## src/rtl/deemph_stereo_sched.sv

```systemverilog
// Stereo scheduler for a shared de-emphasis datapath: issues L,R,L,R into the
// datapath, steers results back alternately, and caps in-flight samples with a credit count.
module deemph_stereo_sched #(
    parameter int DATA_WIDTH   = 32,
    parameter int MAX_INFLIGHT = 64,
    parameter int CW           = $clog2(MAX_INFLIGHT + 1)  // derived; leave at default
) (
    input  logic                  clock_i,
    input  logic                  reset_ni,
    input  logic                  enable_i,
    input  logic                  l_empty_i,
    output logic                  l_rd_en_o,
    input  logic [DATA_WIDTH-1:0] l_dout_i,
    input  logic                  r_empty_i,
    output logic                  r_rd_en_o,
    input  logic [DATA_WIDTH-1:0] r_dout_i,
    input  logic                  dp_full_i,
    output logic                  dp_wr_en_o,
    output logic [DATA_WIDTH-1:0] dp_din_o,
    input  logic                  dp_empty_i,
    output logic                  dp_rd_en_o,
    input  logic [DATA_WIDTH-1:0] dp_dout_i,
    input  logic                  lo_full_i,
    output logic                  lo_wr_en_o,
    output logic [DATA_WIDTH-1:0] lo_din_o,
    input  logic                  ro_full_i,
    output logic                  ro_wr_en_o,
    output logic [DATA_WIDTH-1:0] ro_din_o,
    output logic [CW-1:0]         in_flight_o,
    output logic [31:0]           pair_cnt_o,
    output logic                  busy_o
);

    typedef enum logic {ISS_L = 1'b0, ISS_R = 1'b1} iss_t;
    typedef enum logic {RET_L = 1'b0, RET_R = 1'b1} ret_t;

    iss_t          iss_q, iss_d;
    ret_t          ret_q, ret_d;
    logic [CW-1:0] in_flight_q, in_flight_d;
    logic [31:0]   pair_cnt_q, pair_cnt_d;
    logic          credit_ok;
    logic          issue;
    logic          ret;
    logic          pair_done;

    assign credit_ok = (in_flight_q < CW'(MAX_INFLIGHT));

    always_comb begin
        iss_d      = iss_q;
        ret_d      = ret_q;
        issue      = 1'b0;
        ret        = 1'b0;
        pair_done  = 1'b0;
        l_rd_en_o  = 1'b0;
        r_rd_en_o  = 1'b0;
        lo_wr_en_o = 1'b0;
        ro_wr_en_o = 1'b0;

        // Strobes are qualified by reset so nothing fires while it is held.
        case (iss_q)
            ISS_L: if (reset_ni && enable_i && !l_empty_i && !dp_full_i && credit_ok) begin
                l_rd_en_o = 1'b1;
                issue     = 1'b1;
                iss_d     = ISS_R;
            end
            ISS_R: if (reset_ni && !r_empty_i && !dp_full_i && credit_ok) begin
                r_rd_en_o = 1'b1;
                issue     = 1'b1;
                iss_d     = ISS_L;
            end
        endcase

        case (ret_q)
            RET_L: if (reset_ni && !dp_empty_i && !lo_full_i) begin
                lo_wr_en_o = 1'b1;
                ret        = 1'b1;
                ret_d      = RET_R;
            end
            RET_R: if (reset_ni && !dp_empty_i && !ro_full_i) begin
                ro_wr_en_o = 1'b1;
                ret        = 1'b1;
                pair_done  = 1'b1;
                ret_d      = RET_L;
            end
        endcase

        case ({issue, ret})
            2'b10:   in_flight_d = in_flight_q + CW'(1);
            2'b01:   in_flight_d = in_flight_q - CW'(1);
            default: in_flight_d = in_flight_q;
        endcase

        pair_cnt_d = pair_done ? pair_cnt_q + 32'd1 : pair_cnt_q;
    end

    always_ff @(posedge clock_i or negedge reset_ni) begin
        if (!reset_ni) begin
            iss_q       <= ISS_L;
            ret_q       <= RET_L;
            in_flight_q <= '0;
            pair_cnt_q  <= '0;
        end else begin
            iss_q       <= iss_d;
            ret_q       <= ret_d;
            in_flight_q <= in_flight_d;
            pair_cnt_q  <= pair_cnt_d;
        end
    end

    assign dp_wr_en_o  = issue;
    assign dp_rd_en_o  = ret;
    assign dp_din_o    = (iss_q == ISS_L) ? l_dout_i : r_dout_i;
    assign lo_din_o    = dp_dout_i;
    assign ro_din_o    = dp_dout_i;
    assign in_flight_o = in_flight_q;
    assign pair_cnt_o  = pair_cnt_q;
    assign busy_o      = (iss_q == ISS_R) || (in_flight_q != '0);

endmodule

```

## config.mk

```make
export PLATFORM = asap7
export DESIGN_NAME = deemph_stereo_sched
export DESIGN_NICKNAME = d
export VERILOG_FILES = /design/src/rtl/deemph_stereo_sched.sv
export SDC_FILE = /design/constraint.sdc
export NUM_CORES = 1
export LEC_CHECK = 0
export ABC_AREA = 1
export BUFFER_PORTS_ARGS = -buffer_cell BUFx2_ASAP7_75t_R
export CAP_MARGIN = 5
export CELL_PAD_IN_SITES_DETAIL_PLACEMENT = 1
export CELL_PAD_IN_SITES_GLOBAL_PLACEMENT = 2
export CORE_ASPECT_RATIO = 1.1
export CORE_MARGIN = 1
export CORE_UTILIZATION = 23
export CORNER = BC
export CTS_BUF_LIST = BUFx4_ASAP7_75t_R BUFx8_ASAP7_75t_R
export DETAILED_ROUTE_END_ITERATION = 12
export PLACE_DENSITY = 0.89
export SETUP_SLACK_MARGIN = 10.0
export SLEW_MARGIN = 20
export SYNTH_ARGS = -nofsm -noshare
export SYNTH_HDL_FRONTEND = slang
export SYNTH_SLANG_ARGS = --single-unit
```

## constraint.sdc

```tcl
# times in ps, capacitances in fF
create_clock -name clock_i -period 235 [get_ports clock_i]
set_input_delay 47 -clock clock_i [delete_from_list [all_inputs] [get_ports clock_i]]
set_output_delay 47 -clock clock_i [all_outputs]
set_load 1 [all_outputs]
```

==> metrics.cfg, run 1 <==
[outcome]
outcome=completed

[detailed_routing]
drt_wl_total_um=1400
wire_per_inst_um=1.88
dr.pass1.iters=4
wl_m2_um=558
drtIter0Drc=77
dr_wl_m4_um=175
route.m3.wl_um=606
drc=0
via_count=4246
ant_nets=0
viasPerCell=5.73

[setup_path]
crit_fanout=4
startpoint_type=flip-flop
critPathCaptureType=output port
crit_arrival_ps=183
required_ps=188
crit_type=flip-flop to output port

[cts]
h-tree-depth=2
cts_made_buffers=5
clock-sinks=41
postCtsHoldBufs=0
cts_tree=built
clk_pin_slew_ps=21
clock_latency_ps=45
cts_max_path_buffers=2
cts-root-buf=BUFx4

[die]
die_area_um2=285
pin_count=247
start_util=0.233
coreArea_um2=218
die_h_um=17.6
rows=57
die_x_um=16.2

[job]
max_cap_violations=0

[grt]
track_usage=0.0575
grt.overflow.total=0
grt_start_max_net_pins=42
grt_pass1_vias=4063
grt_pass1_wl_um=2110

[sta]
finalHoldViolCount=0
tightest_slew_ps=102
fmax_ghz=4.34
drv_slew=0
setup_viol_count_final=0
fin_crit_ps=230
rsz0062_at_grt=yes
post-route-period-util=0.980
clock_skew_ps=4.24
relSlewSlack=0.682
hold_ws_ps=40.1

[yosys]
synthAdderAreaFrac=0.00401
synth_xor_area_frac=0.0857
synth-simple-area-share=0.296
yosys.area.top_type=DFFASRHQNx1
synth_top_area_share=0.306
synth_cell_types=29
synth_comb_area_leader=simple AND/OR/NAND/NOR gates
ys_seq_area_frac=0.306
netlist_area_um2=50.8
yosys_warnings=1
avgSynthCellArea_um2=0.116
synth.area.top_cells=DFFASRHQNx1 31%, BUFx2 10%, AND2x2 8.1%
synth-compound-area-share=0.146
ys_seq_elements=41
synthCells=437

[placed_design]
portBuffers=150
place.gp.congestion=0.540
postPlaceCellArea_um2=65.8
dp_hpwl_um=1140

[cells_and_area]
antenna-diode-count=0
stdcell_area_um2=69.2
seq_area_um2=15.5
drive_gt1_frac=0.504
fillers=1339
syn_to_final_growth_pct=36.0
nNetsFinal=732
multi_input_area_um2=27.1

[pwr]
p_leak_nw=41.8
p_per_area_nw_per_um2=20600
max-vdd-ir-drop_mv=4.57
total_power_mw=1.43

[min_path]
min_path_type=flip-flop to flip-flop

-- synthesized netlist by cell type --
cell	number
DFFASRHQNx1	41
INVx1	57
NOR2x2	2
AND5x1	4
NOR2x1	26
OR5x1	2
OR3x1	1
NAND2x1	24
AND3x1	25
AND2x2	47
AND4x1	6
NAND2x2	5
AOI22x1	1
OR4x1	4
BUFx6f	1
OR2x2	1
OAI21x1	12
XOR2x2	25
AOI21x1	13
TIEHIx1	1
AO21x1	45
INVx4	1
NOR3x1	5
BUFx2	71
XOR2x1	2
OA21x2	4
FAx1	1
NAND3x1	4
INVx2	6
-- layout make-up --
cell class | instances | share of cell area
Multi-Input combinational cell | 259 | 0.392
Timing Repair Buffer | 214 | 0.251
Sequential cell | 41 | 0.225
Tap cell | 114 | 0.0481
Inverter | 64 | 0.0432
Tie cell | 41 | 0.0259
Clock buffer | 5 | 0.00738
Clock inverter | 3 | 0.00738
-- path summary, 6_finish.rpt --
path / start / to / slack (ps) / depth (start not counted)
setup reg to reg: in_flight_o[6] / in_flight_o[4] / 6 / 12
setup / recovery: in_flight_o[6] / dp_wr_en_o / 5 / 7
min in group asynchronous: reset_ni / iss_q / 46 / 3
hold / removal: pair_cnt_o[24] / pair_cnt_o[24] / 40 / 1
max in group asynchronous: reset_ni / pair_cnt_o[19] / 160 / 3
hold reg to reg: pair_cnt_o[24] / pair_cnt_o[24] / 40 / 1
-- worst max-delay path, stage by stage (launching register included) --
cell and delay, ps:
DFFASRHQNx1 47, BUFx3 19, NAND2x2 10, NOR2x1 9, NAND2x1 15, NAND2x2 11, BUFx6f 16, BUFx6f 12
-- layer usage --
layer  vias to the layer above  track usage  share of wire
M1                        1655            -              -
M2                        2216        0.132           0.40
M3                         233        0.110           0.43
M4                         100       0.0256           0.13
M5                          42       0.0121          0.037
M6                           0      0.00306         0.0029
M7                           -            0              0
-- metrics by stage --
step           setup WS, ps  setup TNS [ps]  std cells  utilization
6_report               4.68               0        741        0.318
5_1_grt               -3.80           -16.9        741        0.318
3_3_place_gp          -6.67           -29.0        716        0.302
3_5_place_dp          -9.53           -46.1        716        0.302
2_1_floorplan         -17.8           -32.2        477            -
4_1_cts                2.99               0        732        0.312
-- logic make-up (layout without fill, tap and decap cells) --
| logic type | Yosys count | in the layout |
|---|---|---|
| AOI/OAI and AO/OA | 75 | 75 |
| adders and majority gates | 1 | 1 |
| xor gates and xnor gates | 27 | 27 |
| buffers and inverters | 136 | 286 |
| and+or+nand+nor | 156 | 156 |
| DFF | 41 | 41 |
| other | 1 | 41 |
-- placed cells by master (no fill, tap or decap), types with 6 or more instances in the layout --
| cell type | Yosys | final |
|---|---|---|
| OAI21x1 | 12 | 12 |
| TIEHIx1 | 1 | 41 |
| XOR2x2 | 25 | 25 |
| BUFx2 | 71 | 147 |
| AND2x2 | 47 | 46 |
| DFFASRHQNx1 | 41 | 41 |
| BUFx3 | 0 | 57 |
| AND4x1 | 6 | 6 |
| INVx1 | 57 | 56 |
| NAND2x1 | 24 | 24 |
| BUFx6f | 1 | 7 |
| AOI21x1 | 13 | 13 |
| AO21x1 | 45 | 45 |
| NOR2x1 | 26 | 25 |
| AND3x1 | 25 | 24 |
-- registers in the layout, indices dropped and copies added (netlist names) --
register	cells
pair_cnt_o	32
iss_q	1
ret_q	1
in_flight_o	7
-- timing repair --
item | CTS | global route
resized for setup | 16 | 15
setup buffers | 7 | 6
pin swaps | 9 | 10
gates cloned | 1 | 3
setup endpoints to repair | 42 | 42
-- report_power, final --
group / switching (mW) / total (mW) / leakage (nW) / internal, mW
logic: 0.424 / 0.942 / 36.7 / 0.518
registers: 0.0478 / 0.316 / 4.57 / 0.269
clock network: 0.106 / 0.167 / 0.621 / 0.0618
Power figures use the tool's default switching activity.
==> inputs of run 2 (changes only) <==
Settings changed: RECOVER_POWER set to 25.
==> run 2 against run 1 <==
Sequential share of layout area barely moved. Critical path type unchanged. Critical path depth did not move. Register-to-register slack barely moved. Highest routed layer unchanged. Clock-buffer cell count did not move. Fmax did not move. Setup slack did not move. Global-route usage did not move.
==> metrics.cfg, run 2 (synthesized netlist as in run 1, its figures left out) <==
[cells_and_area]
antenna-diode-count=0  ; unchanged
largest_reg_flops=32  ; unchanged
final_common_cell=BUFx2  ; unchanged
seq_area_um2=15.5  ; unchanged
final_cell_mix=149 x BUFx2, 56 x INVx1, 55 x BUFx3  ; was 147 x BUFx2, 57 x BUFx3, 56 x INVx1
nNetsFinal=732  ; unchanged
multi_input_area_um2=27.1  ; unchanged
fin_util=0.318  ; about the same
fillers=1338  ; was 1339
syn_to_final_growth_pct=36.0  ; about the same
drive_gt1_frac=0.504  ; unchanged

[cts]
cts_max_path_buffers=2  ; unchanged
postCtsHoldBufs=0  ; unchanged
cts_made_buffers=5  ; unchanged
clock-sinks=41  ; unchanged
cts_tree=built  ; unchanged
clock_latency_ps=45  ; about the same
h-tree-depth=2  ; unchanged
clk_pin_slew_ps=21  ; about the same
cts-root-buf=BUFx4  ; unchanged

[sta]
hold_ws_ps=40.1  ; unchanged
setup_tns_ps=0  ; unchanged
fin_crit_ps=230  ; unchanged
tightest_slew_ps=142  ; was 102 ps
rsz0062_at_grt=yes  ; unchanged
relSlewSlack=0.557  ; was 0.682
finalHoldViolCount=0  ; unchanged
setup_viol_count_final=0  ; unchanged
drv_slew=0  ; unchanged
fmax_ghz=4.34  ; unchanged
setup_slack_ps=4.68  ; unchanged
post-route-period-util=0.980  ; unchanged
clock_skew_ps=4.24  ; unchanged

[min_path]
min_to=pair_cnt_o[24]  ; unchanged
min_from=pair_cnt_o[24]  ; unchanged
holdPathStages=1  ; unchanged
min_path_type=flip-flop to flip-flop  ; unchanged

[detailed_routing]
route.m3.wl_um=606  ; unchanged
ant_nets=0  ; unchanged
via_count=4243  ; was 4246
dr.pass1.iters=4  ; unchanged
drt_wl_total_um=1400  ; unchanged
dr_wl_m4_um=175  ; unchanged
wl_m2_um=558  ; unchanged
drc=0  ; unchanged
highest_layer=M6  ; unchanged
drtIter0Drc=77  ; unchanged
wire_per_inst_um=1.88  ; unchanged
viasPerCell=5.73  ; about the same

[placed_design]
place_ws_ps=-9.53  ; unchanged
dp_hpwl_um=1140  ; unchanged
place.gp.congestion=0.540  ; unchanged
portBuffers=150  ; unchanged

[die]
die_h_um=17.6  ; unchanged
rows=57  ; unchanged
pin_count=247  ; unchanged
start_util=0.233  ; unchanged
die_x_um=16.2  ; unchanged
coreArea_um2=218  ; unchanged
die_area_um2=285  ; unchanged

[grt]
track_usage=0.0575  ; unchanged
grt_start_max_net_pins=42  ; unchanged
grt_pass1_wl_um=2110  ; unchanged
grt.overflow.total=0  ; unchanged
grt_pass1_vias=4063  ; unchanged

[outcome]
outcome=completed  ; unchanged

[setup_path]
rr_worst_depth=12  ; unchanged
critPathCaptureType=output port  ; unchanged
crit_type=flip-flop to output port  ; unchanged
startpoint_type=flip-flop  ; unchanged
required_ps=188  ; about the same
crit_fanout=4  ; unchanged
r2r-end=in_flight_o[4]  ; unchanged
reg2reg_slack_ps=6  ; about the same
reg2reg_from=in_flight_o[6]  ; unchanged
crit_arrival_ps=183  ; about the same

[pwr]
max-vdd-ir-drop_mv=4.57  ; about the same
p_leak_nw=41.8  ; about the same
p_per_area_nw_per_um2=20600  ; about the same

[job]
max_cap_violations=0  ; unchanged

## run 2: cell count changes in the layout (fill, tap and decap cells not counted)
| cell | delta |
|---|---|
| BUFx2 | +2 |
| BUFx3 | -2 |
## run 2: routing by layer
layer,vias up,global-route usage
M4,100,0.0256
M2,2213,0.132
M5,42,0.0121
M3,233,0.110
M7,-,0
M6,0,0.00306
M1,1655,-
## run 2: final cells by class
class,count,area share
Tap cell,114,0.0481
Inverter,64,0.0432
Clock inverter,3,0.00738
Multi-Input combinational cell,259,0.392
Clock buffer,5,0.00738
Tie cell,41,0.0259
Timing Repair Buffer,214,0.251
Sequential cell,41,0.225
## run 2: how the worst max path moves through the flow
stage,slack (ps),depth (start not counted),startpoint,to
after detailed placement,-10,13,reset_ni,in_flight_o[5]
after global placement,-7,13,reset_ni,in_flight_o[5]
after floorplan,-18,11,in_flight_o[6],in_flight_o[4]
after global routing,-4,7,in_flight_o[6],dp_wr_en_o
final,5,7,in_flight_o[6],dp_wr_en_o
after CTS,3,7,in_flight_o[6],dp_wr_en_o
## run 2: where the power goes
group,internal [mW],leakage (nW),total [mW],switching [mW]
registers,0.269,4.57,0.317,0.0478
logic,0.518,36.6,0.942,0.424
clock network,0.0618,0.621,0.167,0.106
total,0.848,41.8,1.43,0.578
## run 2: critical path, cell delays in order, from the launching register on
cell,delay [ps]
DFFASRHQNx1,47
BUFx3,19
NAND2x2,10
NOR2x1,9
NAND2x1,15
NAND2x2,11
BUFx6f,16
BUFx6f,12
## run 2: stage by stage
stage          cell area, um2  power, mW  instances
2_1_floorplan            52.6      0.906        477
3_3_place_gp             65.8       1.17        716
3_5_place_dp             65.8       1.17        716
4_1_cts                  68.0       1.39        732
5_1_grt                  69.1       1.49        741
6_report                 69.1       1.43        741
## run 2: repair_timing
action                     CTS  global route
gates cloned                 1             3
pin swaps                    9            10
setup buffers                7             6
setup endpoints to repair   42            42
gates resized for setup     16            15
==> inputs of run 3 (changes only) <==
Settings changed: MAX_ROUTING_LAYER set to M5.
==> run 3 against run 2 <==
Sequential share of layout area about the same. Critical endpoint unchanged. Sequential cell count unchanged. Critical path type unchanged. Utilization down 0.067 points. Wire length up 0.14%. Largest cell class unchanged. Clock skew down 0.70 ps. Die area unchanged. Power down 0.97%. Setup slack better by 0.82 ps. Register-to-register slack about the same.
==> metrics.cfg, run 3 (synthesized netlist as in run 1, its figures left out) <==
[outcome]
outcome=completed  ; unchanged

[detailed_routing]
drtIter0Drc=54  ; was 77
dr.pass1.iters=4  ; unchanged
route.m3.wl_um=611  ; was 606 um
drc=0  ; unchanged
wire_per_inst_um=1.89  ; was 1.88 um
via_count=4216  ; was 4243
wl_m2_um=582  ; was 558 um
highest_layer=M5  ; was M6
ant_nets=0  ; unchanged
dr_wl_m4_um=149  ; was 175 um
drt_wl_total_um=1400  ; about the same
viasPerCell=5.71  ; was 5.73

[cts]
cts_tree=built  ; unchanged
clk_pin_slew_ps=21  ; about the same
cts_made_buffers=5  ; unchanged
cts-root-buf=BUFx4  ; unchanged
clock-sinks=41  ; unchanged
h-tree-depth=2  ; unchanged
cts_max_path_buffers=2  ; unchanged
clock_latency_ps=44  ; was 45 ps

[setup_path]
cp-endpoint=dp_wr_en_o  ; unchanged
startpoint_type=flip-flop  ; unchanged
crit_path_top_delay_cell=DFFASRHQNx1  ; unchanged
cp-startpoint=in_flight_o[6]  ; unchanged
cp_num_cells=7  ; unchanged
worst_path_largest_cell_delay_ps=46  ; was 47 ps
crit_fanout=5  ; was 4
r2r-end=in_flight_o[3]  ; was in_flight_o[4]
reg2reg_slack_ps=6  ; about the same
required_ps=188  ; about the same
rr_worst_depth=12  ; unchanged
critPathTopFamily=buffers and inverters  ; unchanged
crit_type=flip-flop to output port  ; unchanged
crit_arrival_ps=183  ; about the same
worstPathCellList=BUFx3 > NAND2x2 > NOR2x1 > NAND2x1 > NAND2x2 > BUFx6f > BUFx6f  ; unchanged
reg2reg_from=in_flight_o[6]  ; unchanged
cp.buffers_inverters=3  ; unchanged
critPathCaptureType=output port  ; unchanged

[placed_design]
portBuffers=150  ; unchanged
dp_hpwl_um=1130  ; was 1140 um
place_ws_ps=-9.83  ; was -9.53 ps
place.gp.congestion=0.576  ; was 0.540

[cells_and_area]
final_cell_mix=149 x BUFx2, 57 x INVx1, 50 x BUFx3  ; was 149 x BUFx2, 56 x INVx1, 55 x BUFx3
nNetsFinal=729  ; was 732
syn_to_final_growth_pct=35.7  ; was 36.0%
largest_reg_flops=32  ; unchanged
final_common_cell=BUFx2  ; unchanged
drive_gt1_frac=0.503  ; was 0.504
antenna-diode-count=0  ; unchanged

[pwr]
internal_power_mw=0.837  ; was 0.848 mW
total_power_mw=1.41  ; was 1.43 mW
p_per_area_nw_per_um2=20500  ; was 20600 nW/um2
p_sw_mw=0.575  ; was 0.578 mW
seq_power_share=0.226  ; was 0.222
max-vdd-ir-drop_mv=4.37  ; was 4.57 mV
p_sw_frac=0.407  ; was 0.405
power_frac_comb=0.655  ; was 0.661
p_leak_nw=41.8  ; about the same
power.share.clock=0.119  ; was 0.117

[min_path]
min_path_type=flip-flop to flip-flop  ; unchanged

[sta]
clock_skew_ps=3.54  ; was 4.24 ps
drv_slew=0  ; unchanged
setup_tns_ps=0  ; unchanged
finalHoldViolCount=0  ; unchanged
fin_crit_ps=229  ; was 230 ps
setup_slack_ps=5.50  ; was 4.68 ps
rsz0062_at_grt=yes  ; unchanged
tightest_slew_ps=149  ; was 142 ps
fmax_ghz=4.36  ; was 4.34 GHz
hold_ws_ps=39.7  ; was 40.1 ps
post-route-period-util=0.977  ; was 0.980
setup_viol_count_final=0  ; unchanged
relSlewSlack=0.535  ; was 0.557

[die]
coreArea_um2=218  ; unchanged
die_area_um2=285  ; unchanged
rows=57  ; unchanged
die_x_um=16.2  ; unchanged
die_h_um=17.6  ; unchanged
start_util=0.233  ; unchanged
pin_count=247  ; unchanged

[grt]
track_usage=0.0745  ; was 0.0575
grt_start_max_net_pins=42  ; unchanged
grt_pass1_vias=4076  ; was 4063
grt_pass1_wl_um=2090  ; was 2110 um
grt.overflow.total=0  ; unchanged

[job]
max_cap_violations=0  ; unchanged

## run 3: cell count changes in the layout (fill, tap and decap cells not counted)
cell	previous run	this run
BUFx12f	2	1
BUFx3	55	50
BUFx4f	1	0
BUFx6f	7	11
INVx1	56	57
INVx2	5	4
INVx3	1	2
INVx4	3	2
NAND2x1	24	23
NAND2x2	5	6
NOR2x1	25	24
NOR2x2	3	4
## run 3: timing repair
item | 4_1_cts | 5_1_grt
pin swaps | 10 | 42
hold buffers | 0 | 0
gates resized for setup | 15 | 20
setup buffers | 7 | 3
gates cloned | 1 | 2
endpoints found under the setup margin | 41 | 41
## run 3: worst register-to-register path, delay by kind of cell (launching register included)
family                    cells  stage delay (ps)
AOI/OAI and AO/OA             1               14
xor gates and xnor gates      2               44
buffers and inverters         2               36
DFF                           1               46
and+or+nand+nor               7               79
## run 3: stage by stage
step                std cells   util  cell area [um2]
floorplan                 477      -             52.6
global placement          717  0.302             65.8
detailed placement        717  0.302             65.8
CTS                       733  0.312             68.0
global route              738  0.317             69.0
finish                    738  0.317             69.0
## run 3: worst min path at each step
stage / start / endpoint / slack (ps) / depth (start not counted)
detailed placement: pair_cnt_o[24] / pair_cnt_o[24] / 40 / 1
global placement: pair_cnt_o[24] / pair_cnt_o[24] / 39 / 1
floorplan: reset_ni / in_flight_o[0] / 30 / 0
finish: pair_cnt_o[24] / pair_cnt_o[24] / 40 / 1
CTS: pair_cnt_o[24] / pair_cnt_o[24] / 40 / 1
global route: pair_cnt_o[24] / pair_cnt_o[24] / 41 / 1
## run 3: area by class of cell
cell class	instances	area (um2)
timing repair buffer	211	17.1
clock inverter	3	0.510
clock buffer	5	0.510
tie	41	1.79
sequential	41	15.5
inverter	64	2.96
multi-input combinational	259	27.3
fill	1325	149
tap	114	3.32
## run 3: metal layers
layer,up-vias,global-route usage
M1,1648,-
M2,2191,0.136
M3,233,0.110
M4,144,0.0219
M5,0,0.0118
M6,0,-
M7,-,-
## run 3: power by group through the flow
stage / logic, mW / registers, mW / clock network, mW
finish: 0.925 / 0.319 / 0.167
floorplan: 0.576 / 0.330 / 0
CTS: 0.893 / 0.320 / 0.172
global placement: 0.840 / 0.332 / 0
detailed placement: 0.843 / 0.332 / 0
global route: 0.973 / 0.324 / 0.180
